<file path="config.mk">
export PLATFORM = asap7
export DESIGN_NAME = alu_pipe
export DESIGN_NICKNAME = d
export VERILOG_FILES = /design/src/rtl/alu_pipe.sv
export SDC_FILE = /design/constraint.sdc
export NUM_CORES = 1
export LEC_CHECK = 0
export ABC_AREA = 0
export BUFFER_PORTS_ARGS = -buffer_cell BUFx2_ASAP7_75t_R
export CORE_MARGIN = 2
export CORE_UTILIZATION = 35
export CORNER = TC
export DETAILED_ROUTE_END_ITERATION = 10
export PLACE_DENSITY = 0.64
export SLEW_MARGIN = 20
export SYNTH_ARGS = -nofsm -noshare
export SYNTH_HDL_FRONTEND = slang
export SYNTH_SLANG_ARGS = --single-unit
</file>
<file path="constraint.sdc">
# times in ps, capacitances in fF
create_clock -name clk -period 840 [get_ports clk]
set_input_delay 84 -clock clk [delete_from_list [all_inputs] [get_ports clk]]
set_output_delay 84 -clock clk [all_outputs]
set_load 2 [all_outputs]
</file>
<file path="src/rtl/alu_pipe.sv">
// alu_pipe: pipelined ALU with valid/ready handshake and a carry register for
// multi-word ADC/SBC chaining.
//
// All computation is combinational on the accepted beat. The result is captured
// into stage 1. Stages 2..STAGES only delay it. A single global stall
// (advance = !out_valid || out_ready) moves every stage at once.
//
// Ports:
//   clk, rst_n            clock, asynchronous active-low reset
//   in_valid / in_ready   operand beat handshake
//   a, b, op              operands (b doubles as shift/rotate amount) and opcode
//   out_valid / out_ready result beat handshake
//   y                     result
//   carry, overflow       carry/borrow out and signed overflow of the beat
//   zero, negative        y == 0 and y[WIDTH-1]
//   carry_flag            current stored carry register
module alu_pipe #(
    parameter int unsigned WIDTH  = 8,
    parameter int unsigned STAGES = 2
) (
    input  logic             clk,
    input  logic             rst_n,
    input  logic             in_valid,
    output logic             in_ready,
    input  logic [WIDTH-1:0] a,
    input  logic [WIDTH-1:0] b,
    input  logic [3:0]       op,
    output logic             out_valid,
    input  logic             out_ready,
    output logic [WIDTH-1:0] y,
    output logic             carry,
    output logic             overflow,
    output logic             zero,
    output logic             negative,
    output logic             carry_flag
);

    localparam int unsigned SW  = $clog2(WIDTH);
    localparam int unsigned PW  = WIDTH + 4;
    localparam int unsigned MSB = WIDTH - 1;

    localparam logic [WIDTH-1:0] WIDTH_V = WIDTH'(WIDTH);
    localparam logic [SW-1:0]    SAT_AMT = SW'(WIDTH - 1);

    localparam logic [3:0] OP_ADD   = 4'd0;
    localparam logic [3:0] OP_SUB   = 4'd1;
    localparam logic [3:0] OP_AND   = 4'd2;
    localparam logic [3:0] OP_OR    = 4'd3;
    localparam logic [3:0] OP_XOR   = 4'd4;
    localparam logic [3:0] OP_SLL   = 4'd5;
    localparam logic [3:0] OP_SRL   = 4'd6;
    localparam logic [3:0] OP_SRA   = 4'd7;
    localparam logic [3:0] OP_ADC   = 4'd8;
    localparam logic [3:0] OP_SBC   = 4'd9;
    localparam logic [3:0] OP_SLT   = 4'd10;
    localparam logic [3:0] OP_SLTU  = 4'd11;
    localparam logic [3:0] OP_ROL   = 4'd12;
    localparam logic [3:0] OP_ROR   = 4'd13;
    localparam logic [3:0] OP_PASSA = 4'd14;

    logic                 carry_q;
    logic [STAGES-1:0]    vld_q;
    logic [PW-1:0]        data_q [STAGES];

    logic                 advance;
    logic                 accept;
    logic                 is_arith;
    logic                 cin;
    logic [WIDTH:0]       sum;
    logic [WIDTH:0]       diff;
    logic [SW-1:0]        sh_amt;
    logic [SW-1:0]        rot_amt;
    logic [2*WIDTH-1:0]   rol_w;
    logic [2*WIDTH-1:0]   ror_w;
    logic [WIDTH-1:0]     res_y;
    logic                 res_c;
    logic                 res_o;

    assign advance = !out_valid || out_ready;
    assign in_ready = advance;
    assign accept = in_valid && advance;

    always_comb begin
        is_arith = (op == OP_ADD) || (op == OP_SUB) || (op == OP_ADC) || (op == OP_SBC);
        cin = ((op == OP_ADC) || (op == OP_SBC)) ? carry_q : 1'b0;
        sum = {1'b0, a} + {1'b0, b} + {{WIDTH{1'b0}}, cin};
        // Bit WIDTH of the zero-extended difference is the borrow.
        diff = {1'b0, a} - {1'b0, b} - {{WIDTH{1'b0}}, cin};
        sh_amt = (b >= WIDTH_V) ? SAT_AMT : b[SW-1:0];
        rot_amt = SW'(b % WIDTH_V);
        // Rotates fall out of a shift of the operand concatenated with itself.
        rol_w = {a, a} << rot_amt;
        ror_w = {a, a} >> rot_amt;

        res_y = '0;
        res_c = 1'b0;
        res_o = 1'b0;
        case (op)
            OP_ADD, OP_ADC: begin
                res_y = sum[WIDTH-1:0];
                res_c = sum[WIDTH];
                res_o = (a[MSB] == b[MSB]) && (sum[MSB] != a[MSB]);
            end
            OP_SUB, OP_SBC: begin
                res_y = diff[WIDTH-1:0];
                res_c = diff[WIDTH];
                res_o = (a[MSB] != b[MSB]) && (diff[MSB] != a[MSB]);
            end
            OP_AND:   res_y = a & b;
            OP_OR:    res_y = a | b;
            OP_XOR:   res_y = a ^ b;
            OP_SLL:   res_y = a << sh_amt;
            OP_SRL:   res_y = a >> sh_amt;
            OP_SRA:   res_y = $signed(a) >>> sh_amt;
            OP_SLT:   res_y = {{(WIDTH-1){1'b0}}, ($signed(a) < $signed(b))};
            OP_SLTU:  res_y = {{(WIDTH-1){1'b0}}, (a < b)};
            OP_ROL:   res_y = rol_w[2*WIDTH-1:WIDTH];
            OP_ROR:   res_y = ror_w[WIDTH-1:0];
            OP_PASSA: res_y = a;
            default:  res_y = '0;
        endcase
    end

    // Carry register: updated only by accepted arithmetic beats, so ADC/SBC
    // accepted next cycle see the previous beat's carry without a bubble.
    always_ff @(posedge clk or negedge rst_n) begin
        if (!rst_n) begin
            carry_q <= 1'b0;
        end else if (accept && is_arith) begin
            carry_q <= res_c;
        end
    end

    always_ff @(posedge clk or negedge rst_n) begin
        if (!rst_n) begin
            vld_q <= '0;
            for (int i = 0; i < STAGES; i++) begin
                data_q[i] <= '0;
            end
        end else if (advance) begin
            vld_q[0] <= in_valid;
            // Bubbles carry zeros so nothing stale is ever presented.
            data_q[0] <= in_valid ? {res_y, res_c, res_o, (res_y == '0), res_y[MSB]} : '0;
            for (int i = 1; i < STAGES; i++) begin
                vld_q[i]  <= vld_q[i-1];
                data_q[i] <= data_q[i-1];
            end
        end
    end

    assign out_valid  = vld_q[STAGES-1];
    assign {y, carry, overflow, zero, negative} = data_q[STAGES-1];
    assign carry_flag = carry_q;

endmodule

</file>
* Word level (Yosys, flattened, before mapping)
Index checks and enable logic that the tools add are counted.
** Cells by class
- $add $sub $neg :: 4
- $lt $le $gt $ge :: 3
- Equal/unequal tests :: 18
- Shift operators :: 5
- Mux-type cells :: 6
- Bitwise gates (word level) :: 3
- Reductions and logical operators :: 14
** Operators with widths (number)
- $pmux W8 S13 :: 1
- $eq A4 B4 Y1 const B :: 7
- $eq A4 B3 Y1 const B :: 4
- $lt A8 B8 Y1 :: 2
- $shl A16 B3 Y16 :: 1
- $shr A16 B3 Y8 :: 1
- $mux W12 :: 1
- $add A8 B8 Y9 :: 1
- $add A9 B1 Y9 :: 1
- $sub A8 B8 Y9 :: 1
- $sub A9 B1 Y9 :: 1
- $and A8 B8 Y8 :: 1
- $eq A4 B2 Y1 const B :: 2
- $ge A8 B4 Y1 const B :: 1
- $logic_not A8 Y1 :: 1
- $or A8 B8 Y8 :: 1
- $shl A8 B3 Y8 :: 1
- $shr A8 B3 Y8 :: 1
- $sshr A8 B3 Y8 :: 1
- $xor A8 B8 Y8 :: 1
- $logic_or A1 B1 Y1 :: 5
- $eq A4 B1 Y1 const B :: 1
- $logic_and A1 B1 Y1 :: 4
- $logic_not A4 Y1 :: 1
- other kinds (7) :: 11
** Word-level totals
- Register bits :: 27
- Input port bits :: 24
- Output and inout port bits :: 15

* Depth between registers and ports, before layout
Gate-level depths: netlist of the first run.
- Word-level depth :: 8
- Gate-level depth with buffers :: 14
- Depth with buffers taken out :: 13

* Worst setup path after synthesis of the first run
No wires, ideal clock.
- Kind :: input port to flip-flop
- Start :: input op[1]
- End :: register data_q[13] in the netlist's numbering
- Setup time :: 21.1 ps
- Arrival time :: 496.7 ps
- Setup slack :: 322.2 ps
- Cell stages on the path :: 14
- Buffers on the path :: 1
- Cell sequence :: BUFx2 NOR2x1 AND3x1 INVx1 MAJx2 FAx1 MAJx2 XOR2x2 AOI22x1 AND5x1 OA211x2 AND4x1 AND5x1 AO32x2
** Between the ends
- Cells in the longest elaborated chain, start to end :: 7
** RTL lines
- start, declared :: RTL line 27 : input logic [3:0] op,
- $eq A4 B4 Y1 :: RTL line 85, 98
- $logic_or A1 B1 Y1 :: RTL line 85 : cin = ((op == OP_ADC) || (op == OP_SBC)) ? carry_q : 1'b0;
- $mux W1 :: RTL line 85
- $sub A9 B1 Y9 / $add A9 B1 Y9 (equally long branches) :: RTL line 88, 86
- $pmux W8 S13 (*) :: RTL line 98 : case (op)
- $logic_not A8 Y1 (*) :: RTL line 143 : data_q[0] <= in_valid ? {res_y, res_c, res_o, (res_y == '0), res_y[MSB]} : '0;
- $mux W12 (*) :: RTL line 143
- end signal, assigned by index :: RTL line 146 : data_q[i] <= data_q[i-1];
- end, declared :: RTL line 63 : logic [PW-1:0] data_q [STAGES];
Mark *: on every way between the ends. The rest lies on a longest branch, timed or not.
A chain may end at the register's enable or synchronous reset.

* Worst setup path in the final report of the first run
- Start :: input b[1]
- End :: register data_q[13] in the netlist's numbering
** Between the ends
- Cells in the longest elaborated chain, start to end :: 6
** RTL lines
- start, declared :: RTL line 26 : input logic [WIDTH-1:0] b,
- branches (longest 3 deep; another with $sub A8 B8 Y9)
- $pmux W8 S13 (*) :: RTL line 98
- $logic_not A8 Y1 (*) :: RTL line 143
- $mux W12 (*) :: RTL line 143
Every way passes the cells marked *.

==> impl_metrics.env, run 1 <==
export IMPL_outcome="finished, final reports clean"
export IMPL_p_leak_nw=43.9
export IMPL_synthXorXnorAreaFrac_pct=6.76
export IMPL_wire_per_inst_um=2.41
export IMPL_syn_area_per_cell_um2=0.115
export IMPL_layout_cells_most_common="INVx1"
export IMPL_cts_tree="done"
export IMPL_relSlewSlack_pct=42.9
export IMPL_vias=5011
export IMPL_nNetsFinal=556
export IMPL_ys_seq_area_share_pct=16.0
export IMPL_combPwrFrac_pct=61.0
export IMPL_hold_class="in -> async"
export IMPL_layout_drive_gt1_share_pct=39.3
export IMPL_fin_crit_ps=550
export IMPL_track_usage_pct=6.11
export IMPL_area_growth_synth_to_final_pct=4.37
export IMPL_grt_max_degree=49
export IMPL_critPathCaptureType="flip-flop"
export IMPL_rr_worst_depth=13
export IMPL_power_switching_uw=57.8
export IMPL_dr_pass1_iters=4
export IMPL_gp_congestion=0.629
export IMPL_synthArstFlopShare_pct=100
export IMPL_postSynthCellCount=517
export IMPL_ctsLongestPathBuffers=2
export IMPL_layout_common_cells="48 x INVx1, 44 x NAND2x1, 40 x OA21x2, 40 x OA211x2, 39 x BUFx2"
export IMPL_postLayoutSetupSlackWorst_ps=290
export IMPL_ctsHoldBuffers=0
export IMPL_synth_top_flop_cell="DFFASRHQNx1"
export IMPL_ys_seq_elements=25
export IMPL_die_area_um2=290
export IMPL_rsz0062_at_grt="false"
export IMPL_die_w_um=17.0
export IMPL_pwr_share_clk_pct=12.8
export IMPL_clock_latency_ps=53
export IMPL_ys_warnings_count=1
export IMPL_fp_row_count=47
export IMPL_io_pins=39
export IMPL_grt_first_pass_wirelength_um=2300
export IMPL_fin_skew_ps=2.58
export IMPL_grt_overflow_total=0
export IMPL_syn_area_um2=59.3
export IMPL_seqPwrFrac_pct=26.2
export IMPL_netSwitchingFraction_pct=42.4
export IMPL_routed_wl_um=1500
export IMPL_rrSetupSlack_ps=348
export IMPL_synth_compound_area_share_pct=37.0
export IMPL_fmaxAchievable_mhz=1820
export IMPL_crit_path_start_kind="input pin"
export IMPL_setup_viol=0
export IMPL_io_buffers=38
export IMPL_p_int_uw=78.6
export IMPL_cts_resized=0
export IMPL_power_density_nw_per_um2=2200
export IMPL_yosysUniqueCellTypes=40
export IMPL_setup_tns_ps=0
export IMPL_hold_violations=0
export IMPL_numCtsBuffers=3
export IMPL_drc=0
export IMPL_dpl_cell_area_um2=61.6
export IMPL_ant_nets=0
export IMPL_critPathMaxFanout=31
export IMPL_pre_cts_ws_ps=238
export IMPL_h_tree_depth=1
export IMPL_ir_drop_v=0.000725
export IMPL_fp_coreArea_um2=164
export IMPL_tightest_slew_ps=183
export IMPL_synth_simple_gate_area_share_pct=23.9
export IMPL_critPathArrivalTime_ps=586
export IMPL_final_cell_area_um2=61.9
export IMPL_post_cts_setup_buffers=0
export IMPL_fp_dieH_um=17.0
export IMPL_synth_comb_area_leader="compound AO/OA/AOI/OAI gates"
export IMPL_clk_pin_slew_ps=25
export IMPL_fin_crit_sh_pct=65.5
export IMPL_drv_cap=0
export IMPL_initial_utilization_pct=36.1
export IMPL_insertedDiodeCount=0
export IMPL_drv_slew=0
export IMPL_grt_pass1_vias=4263
export IMPL_worstSetupPathType="in -> reg"
export IMPL_dp_hpwl_um=1150
export IMPL_cts_sinks=25
export IMPL_cp_required_ps=876
export IMPL_via_per_inst=8.04
export IMPL_drt_iter0_markers=302
export IMPL_clock_root_buffer="BUFx4"
export IMPL_synth_fa_ha_area_share_pct=5.11
## cell type report
cell class / instances / area [µm²]
Clock buffer: 4 / 0.379
Fill cell: 825 / 103
Inverter: 48 / 2.10
Multi-Input combinational cell: 387 / 43.2
Sequential cell: 25 / 9.48
Tap cell: 94 / 2.74
Tie cell: 25 / 1.09
Timing Repair Buffer: 40 / 2.95
## synthesized netlist by cell type (3+ instances only)
library cell / number / area share, %
AND2x2: 16 / 2.4
AND3x1: 14 / 2.1
AND4x1: 10 / 1.7
AND5x1: 5 / 0.98
AO21x1: 25 / 3.7
AO221x1: 4 / 0.98
AO32x1: 16 / 3.1
AOI211x1: 4 / 1.2
AOI21x1: 11 / 2.2
AOI221x1: 3 / 1.0
AOI22x1: 5 / 1.2
BUFx2: 50 / 6.1
BUFx6f: 3 / 0.74
DFFASRHQNx1: 25 / 16
INVx1: 48 / 3.5
MAJx2: 20 / 4.4
NAND2x1: 44 / 6.5
NOR2x1: 18 / 2.7
OA211x2: 40 / 7.9
OA21x2: 40 / 6.9
OAI21x1: 18 / 3.5
OAI22x1: 7 / 1.7
OR2x2: 13 / 1.9
OR3x1: 23 / 3.4
OR4x1: 7 / 1.2
OR5x1: 3 / 0.59
XNOR2x2: 19 / 5.1
XOR2x2: 6 / 1.6
## power by group through the flow
stage                     Clock, mW  Combinational, mW  Sequential [mW]
after floorplan                   0             0.0726           0.0363
after global placement            0             0.0824           0.0366
after detailed placement          0             0.0829           0.0366
after CTS                    0.0181             0.0830           0.0358
after global routing         0.0189             0.0870           0.0361
final                        0.0175             0.0832           0.0357
## logic make-up (layout without fill, tap and decap cells)
| kind of cell | Yosys count | after routing |
|---|---|---|
| other cells | 1 | 25 |
| compound gates | 185 | 185 |
| fa+ha+maj | 22 | 22 |
| buf+inv | 104 | 92 |
| xor+xnor | 25 | 25 |
| flops | 25 | 25 |
| simple gates | 155 | 155 |
## critical path, stage by stage
cell     delay [ps]
BUFx2            61
INVx1           102
FAx1             71
MAJx2            40
XOR2x2           29
AOI22x1          14
AND5x1           43
OA211x2          27
AND4x1           38
AND5x1           41
AO32x2           28
## sequential cells by signal (all words and copies together) (netlist names)
register / cells
overflow: 1
vld_q: 2
carry_flag: 1
negative: 1
data_q: 11
y: 7
zero: 1
carry: 1
## through the flow
step | instances | power [mW] | hold slack, ps | util [%]
detailed placement | 619 | 0.119 | 59.9 | 37.4
CTS | 623 | 0.137 | 43.8 | 37.7
global placement | 619 | 0.119 | 58.5 | 37.4
floorplan | 541 | 0.109 | 56.8 | -
global route | 623 | 0.142 | 43.7 | 37.7
finish | 623 | 0.136 | 40.2 | 37.7
## path summary, 6_finish.rpt
path / start / end
setup / recovery: b[1] / data_q[13]$_DFFE_PN0P_
hold / removal: rst_n / negative$_DFFE_PN0P_
setup reg to reg: carry_flag$_DFFE_PN0P_ / data_q[13]$_DFFE_PN0P_
hold reg to reg: data_q[12]$_DFFE_PN0P_ / data_q[12]$_DFFE_PN0P_
max in group asynchronous: rst_n / vld_q[1]$_DFFE_PN0P_
min in group clk: data_q[12]$_DFFE_PN0P_ / data_q[12]$_DFFE_PN0P_
## per-layer routing
layer | GRT usage [%] | vias up | wire length, µm
M7 | 0 | - | 0
M1 | - | 1864 | -
M5 | 0.987 | 0 | 31
M6 | 0 | 0 | 0
M2 | 15.6 | 2741 | 560
M3 | 11.5 | 379 | 701
M4 | 1.54 | 27 | 211
No activity file was read; power rests on OpenSTA's default activity.
==> inputs of run 2 (changes only) <==
--- a/config.mk
+++ b/config.mk
@@ -11,7 +11,7 @@
 export CORE_UTILIZATION = 35
 export CORNER = TC
 export DETAILED_ROUTE_END_ITERATION = 10
-export PLACE_DENSITY = 0.64
+export PLACE_DENSITY = 0.65
 export SLEW_MARGIN = 20
 export SYNTH_ARGS = -nofsm -noshare
 export SYNTH_HDL_FRONTEND = slang
==> constraint.sdc (replaced) <==
# times in ps, capacitances in fF
create_clock -name clk -period 465 [get_ports clk]
set_input_delay 46.5 -clock clk [delete_from_list [all_inputs] [get_ports clk]]
set_output_delay 46.5 -clock clk [all_outputs]
set_load 2 [all_outputs]
==> run 2 against run 1 <==
  * Clock power increased by 82%
  * Hold slack got worse by 35 ps
  * Wire length increased by 7.0%
  * Global-route usage increased by 0.35 points
  * Utilization increased by 1.8 points
  * Sequential share of layout area decreased by 0.69 points
  * Sequential power increased by 81%
  * Critical path type is now reg -> reg
  * Largest power group unchanged
==> impl_metrics.env, run 2 (synthesized netlist as in run 1, its figures left out) <==
export IMPL_layout_common_cells="48 x INVx1, 44 x NAND2x1, 40 x OA21x2, 40 x OA211x2, 39 x BUFx2"
export IMPL_grt_pass1_vias=4486
export IMPL_critPathArrivalTime_ps=491
export IMPL_clock_latency_ps=53
export IMPL_clk_pin_slew_ps=25
export IMPL_power_switching_uw=108
export IMPL_wire_per_inst_um=2.47
export IMPL_via_per_inst=8.07
export IMPL_track_usage_pct=6.45
export IMPL_die_w_um=17.0
export IMPL_critPathMaxFanout=2
export IMPL_fp_row_count=47
export IMPL_gp_congestion=0.677
export IMPL_seqPwrFrac_pct=25.2
export IMPL_largest_reg_flops=11
export IMPL_netSwitchingFraction_pct=42.0
export IMPL_layout_cells_non_filler=653
export IMPL_pwr_share_clk_pct=12.4
export IMPL_layout_drive_gt1_share_pct=42.9
export IMPL_dp_hpwl_um=1290
export IMPL_power_density_nw_per_um2=3950
export IMPL_setup_tns_ps=0
export IMPL_dpl_cell_area_um2=64.4
export IMPL_grt_first_pass_wirelength_um=2430
export IMPL_pre_cts_ws_ps=-2.52
export IMPL_largest_register="data_q"
export IMPL_dr_pass1_iters=5
export IMPL_worstSetupPathType="reg -> reg"
export IMPL_m4_wirelength_um=234
export IMPL_vias=5271
export IMPL_critPathCaptureType="flip-flop"
export IMPL_ant_nets=0
export IMPL_slowest_delay_ps=58
export IMPL_outcome="finished, final reports clean"
export IMPL_setup_viol=0
export IMPL_crit_path_start_kind="flip-flop"
export IMPL_ctsHoldBuffers=0
export IMPL_fin_skew_ps=2.79
export IMPL_hold_violations=0
export IMPL_fin_crit_sh_pct=97.7
export IMPL_drv_cap=0
export IMPL_grt_max_degree=32
export IMPL_final_cell_area_um2=64.9
export IMPL_post_place_cells=649
export IMPL_dr_wl_m3_um=770
export IMPL_postLayoutSetupSlackWorst_ps=10.8
export IMPL_grt_overflow_total=0
export IMPL_fp_coreArea_um2=164
export IMPL_routed_wl_um=1610
export IMPL_die_area_um2=290
export IMPL_relSlewSlack_pct=66.0
export IMPL_layout_cells_most_common="INVx1"
export IMPL_m2_length_um=576
export IMPL_ctsLongestPathBuffers=2
export IMPL_clock_root_buffer="BUFx4"
export IMPL_slowest_stage="DFFASRHQNx1"
export IMPL_fp_dieH_um=17.0
export IMPL_combPwrFrac_pct=62.4
export IMPL_cts_tree="done"
export IMPL_nNetsFinal=586
export IMPL_cp_required_ps=502
export IMPL_io_buffers=38
export IMPL_fmaxAchievable_mhz=2200
export IMPL_io_pins=39
export IMPL_n_fill_cell=839
export IMPL_fin_crit_ps=454
export IMPL_rsz0062_at_grt="false"
export IMPL_final_core_util_pct=39.4
export IMPL_initial_utilization_pct=36.1
export IMPL_path_cells="INVx1, AND3x4, INVx1, MAJx2, FAx1, MAJx2, XOR2x2, AOI22x1, AND5x1, OA211x2, AND4x1, AND5x1, AO32x2"
export IMPL_numCtsBuffers=3
export IMPL_cts_sinks=25
export IMPL_p_leak_nw=47.7
export IMPL_ir_drop_v=0.00105
export IMPL_insertedDiodeCount=0
export IMPL_hold_class="in -> async"
export IMPL_drv_slew=0
export IMPL_drt_iter0_markers=195
export IMPL_area_growth_synth_to_final_pct=9.29
export IMPL_drc=0
export IMPL_h_tree_depth=1
export IMPL_p_int_uw=148
export IMPL_tightest_slew_ps=109
run 2: path summary, 6_finish.rpt:
check / slack, ps / cells after the start / to / from
worst min-delay path: 5 / 1 / overflow$_DFFE_PN0P_ / rst_n
worst max register to register: 11 / 13 / data_q[13]$_DFFE_PN0P_ / carry_flag$_DFFE_PN0P_
worst min register to register: 58 / 1 / data_q[18]$_DFFE_PN0P_ / data_q[18]$_DFFE_PN0P_
worst max-delay path: 11 / 13 / data_q[13]$_DFFE_PN0P_ / carry_flag$_DFFE_PN0P_
min in group clk: 26 / 4 / data_q[20]$_DFFE_PN0P_ / in_valid
max in group asynchronous: 434 / 1 / y[6]$_DFFE_PN0P_ / rst_n
run 2: cell type report:
type | instances | area (µm²) | share of cell area (%)
clock buffer | 4 | 0.379 | 0.585
inverter | 48 | 2.10 | 3.24
multi-input combinational | 387 | 43.4 | 66.9
sequential | 25 | 9.48 | 14.6
tap | 94 | 2.74 | 4.23
tie | 25 | 1.09 | 1.69
timing repair buffer | 70 | 5.69 | 8.77
run 2: timing repair:
action,CTS,global route
setup buffers,0,0
gates resized for setup,0,2
hold endpoints to repair,0,0
setup endpoints to repair,0,1
run 2: power by group through the flow:
stage	clock network, mW	registers [mW]	logic, mW
after CTS	0.0321	0.0647	0.159
after global routing	0.0336	0.0652	0.166
after detailed placement	0	0.0662	0.159
after floorplan	0	0.0655	0.131
final	0.0318	0.0646	0.160
after global placement	0	0.0660	0.157
run 2: critical path, delay by kind of cell (launching register included):
family	cells	cell delay, ps
xor gates and xnor gates	1	29
adders and majority gates	3	103
buffers and inverters	2	30
AOI/OAI and AO/OA	3	69
and+or+nand+nor	4	148
DFF	1	58
run 2: per-stage QoR:
stage	total power, mW	hold WS [ps]
floorplan	0.197	25.3
global placement	0.223	58.9
detailed placement	0.225	59.6
CTS	0.256	6.77
global route	0.265	8.26
finish	0.256	5.37
run 2: metal layers:
metal / global-route usage, % / share of wire (%)
M7: 0.139 / 0.19
M6: 0 / 0.19
M5: 0.634 / 1.3
M4: 1.79 / 15
M3: 12.8 / 48
M2: 15.8 / 36
==> inputs of run 3 (changes only) <==
--- a/config.mk
+++ b/config.mk
@@ -5,11 +5,11 @@
 export SDC_FILE = /design/constraint.sdc
 export NUM_CORES = 1
 export LEC_CHECK = 0
-export ABC_AREA = 0
 export BUFFER_PORTS_ARGS = -buffer_cell BUFx2_ASAP7_75t_R
 export CORE_MARGIN = 2
 export CORE_UTILIZATION = 35
 export CORNER = TC
+export CTS_BUF_LIST = BUFx4_ASAP7_75t_R BUFx8_ASAP7_75t_R
 export DETAILED_ROUTE_END_ITERATION = 10
 export PLACE_DENSITY = 0.65
 export SLEW_MARGIN = 20
==> constraint.sdc (replaced) <==
# times in ps, capacitances in fF
create_clock -name clk -period 405 [get_ports clk]
set_input_delay 40.5 -clock clk [delete_from_list [all_inputs] [get_ports clk]]
set_output_delay 40.5 -clock clk [all_outputs]
set_load 2 [all_outputs]
==> run 3 against run 2 <==
  * The run now ends with setup timing unresolved
  * Total power increased by 21%
  * Worst setup slack worse by 42 ps
  * Global-route usage grew 0.14 points
  * Clock skew down 0.50 ps
  * Via count up 3.6%
  * Hold slack improved by 6.8 ps
  * Die area did not move
  * Final cell count up 6.3%
  * Combinational power grew 23%
  * Final area grew 6.2%
  * Register-to-register slack lost 42 ps
  * Largest power group unchanged
  * Highest routed layer is now M5
==> impl_metrics.env, run 3 (synthesized netlist as in run 1, its figures left out) <==
export IMPL_outcome="finished, violations left"
export IMPL_violations="setup timing"
export IMPL_numCtsBuffers=3
export IMPL_postLayoutSetupSlackWorst_ps=-30.9
export IMPL_hold_slack_ps=12.1
export IMPL_setup_tns_ps=-40.3
export IMPL_ant_nets=0
export IMPL_layout_drive_gt1_share_pct=47.3
export IMPL_crit_path_start_kind="flip-flop"
export IMPL_area_growth_synth_to_final_pct=16.0
export IMPL_r2r_start="carry_flag$_DFFE_PN0P_"
export IMPL_final_core_util_pct=41.9
export IMPL_fp_row_count=47
export IMPL_track_usage_pct=6.59
export IMPL_layout_common_cells="64 x BUFx3, 46 x INVx1, 44 x NAND2x1, 40 x OA21x2, 40 x OA211x2"
export IMPL_drv_cap=0
export IMPL_grt_max_degree=30
export IMPL_gp_congestion=0.683
export IMPL_grt_pass1_vias=4706
export IMPL_hold_class="in -> async"
export IMPL_initial_utilization_pct=36.1
export IMPL_dp_hpwl_um=1330
export IMPL_drc=0
export IMPL_routed_wl_um=1630
export IMPL_io_buffers=38
export IMPL_dr_pass1_iters=4
export IMPL_vias=5461
export IMPL_layout_cells_most_common="BUFx3"
export IMPL_h_tree_depth=1
export IMPL_critPathArrivalTime_ps=474
export IMPL_netSwitchingFraction_pct=41.7
export IMPL_io_pins=39
export IMPL_fmaxAchievable_mhz=2290
export IMPL_fin_crit_ps=436
export IMPL_hold_violations=0
export IMPL_cts_sinks=25
export IMPL_p_int_uw=180
export IMPL_power_switching_uw=129
export IMPL_rsz0062_at_grt="true"
export IMPL_insertedDiodeCount=0
export IMPL_relSlewSlack_pct=66.9
export IMPL_grt_first_pass_wirelength_um=2500
export IMPL_fin_skew_ps=2.29
export IMPL_clk_pin_slew_ps=28
export IMPL_p_leak_nw=54.2
export IMPL_tightest_slew_ps=106
export IMPL_combPwrFrac_pct=63.8
export IMPL_grt_overflow_total=0
export IMPL_fp_dieH_um=17.0
export IMPL_wire_per_inst_um=2.35
export IMPL_power_density_nw_per_um2=4490
export IMPL_dpl_cell_area_um2=67.7
export IMPL_rr_worst_depth=13
export IMPL_n_fill_cell=837
export IMPL_setup_viol=4
export IMPL_largest_reg_flops=11
export IMPL_rrSetupSlack_ps=-31
export IMPL_clock_latency_ps=54
export IMPL_die_area_um2=290
export IMPL_cp_required_ps=443
export IMPL_pwr_share_clk_pct=12.2
export IMPL_worstSetupPathType="reg -> reg"
export IMPL_critPathCaptureType="flip-flop"
export IMPL_critPathMaxFanout=2
export IMPL_clock_root_buffer="BUFx4"
export IMPL_fin_crit_sh_pct=108
export IMPL_cts_tree="done"
export IMPL_final_cell_area_um2=68.8
export IMPL_drv_slew=0
export IMPL_fp_coreArea_um2=164
export IMPL_largest_register="data_q"
export IMPL_ir_drop_v=0.00165
export IMPL_r2r_end="data_q[13]$_DFFE_PN0P_"
export IMPL_seqPwrFrac_pct=24.0
export IMPL_ctsLongestPathBuffers=2
export IMPL_nNetsFinal=627
export IMPL_die_w_um=17.0
export IMPL_total_power_uw=309
export IMPL_via_per_inst=7.87
export IMPL_drt_iter0_markers=218
==> run 3: worst max-delay path by stage <==
| stage | endpoint | start | slack (ps) |
|---|---|---|---|
| after floorplan | data_q[13]$_DFFE_PN0P_ | carry_flag$_DFFE_PN0P_ | -37 |
| after global placement | data_q[13]$_DFFE_PN0P_ | op[2] | -42 |
| after detailed placement | data_q[13]$_DFFE_PN0P_ | op[2] | -48 |
| after CTS | data_q[13]$_DFFE_PN0P_ | carry_flag$_DFFE_PN0P_ | -34 |
| after global routing | data_q[13]$_DFFE_PN0P_ | carry_flag$_DFFE_PN0P_ | -40 |
| final | data_q[13]$_DFFE_PN0P_ | carry_flag$_DFFE_PN0P_ | -31 |
==> run 3: worst max-delay path, cell delays in order (launching register included) <==
cell and delay, ps:
DFFASRHQNx1 63, INVx2 13, AND3x4 29, INVx3 8
MAJx2 28, FAx1 30, MAJx2 37, XOR2x2 29
AOI22x1 14, AND5x1 37, OA211x2 27, AND4x1 33
AND5x1 42, AO32x2 28
==> run 3: area by class of cell <==
| type | instances | area (µm²) | area share, % |
|---|---|---|---|
| sequential | 25 | 9.48 | 13.8 |
| clock buffer | 3 | 0.306 | 0.445 |
| tie | 25 | 1.09 | 1.59 |
| inverter | 48 | 2.14 | 3.11 |
| clock inverter | 1 | 0.0875 | 0.127 |
| multi-input combinational | 387 | 43.4 | 63.0 |
| tap | 94 | 2.74 | 3.98 |
| timing repair buffer | 111 | 9.61 | 14.0 |
==> run 3: metrics by stage <==
step | instances | setup WS (ps)
global route | 694 | -39.8
global placement | 684 | -42.1
CTS | 692 | -34.5
detailed placement | 684 | -47.7
floorplan | 541 | -37.0
finish | 694 | -30.9
==> run 3: power by group through the flow <==
stage	clock [mW]	combinational [mW]	sequential, mW
after floorplan	0	0.151	0.0754
after global routing	0.0406	0.205	0.0749
after CTS	0.0384	0.194	0.0743
final	0.0378	0.197	0.0742
after global placement	0	0.189	0.0759
after detailed placement	0	0.191	0.0761
==> run 3: timing repair <==
item,CTS,global route
hold buffers,1,0
pin swaps,12,10
resized for setup,3,2
setup buffers,3,2
endpoints found under the setup margin,4,7
endpoints found under the hold margin,15,0
==> run 3: layer usage <==
layer / track usage (%) / wire [µm] / part of all wire, %
M5: 1.20 / 45 / 2.8
M7: 0 / 0 / 0
M6: 0 / 0 / 0
M4: 1.93 / 239 / 15
M2: 15.6 / 570 / 35
M3: 13.2 / 776 / 48
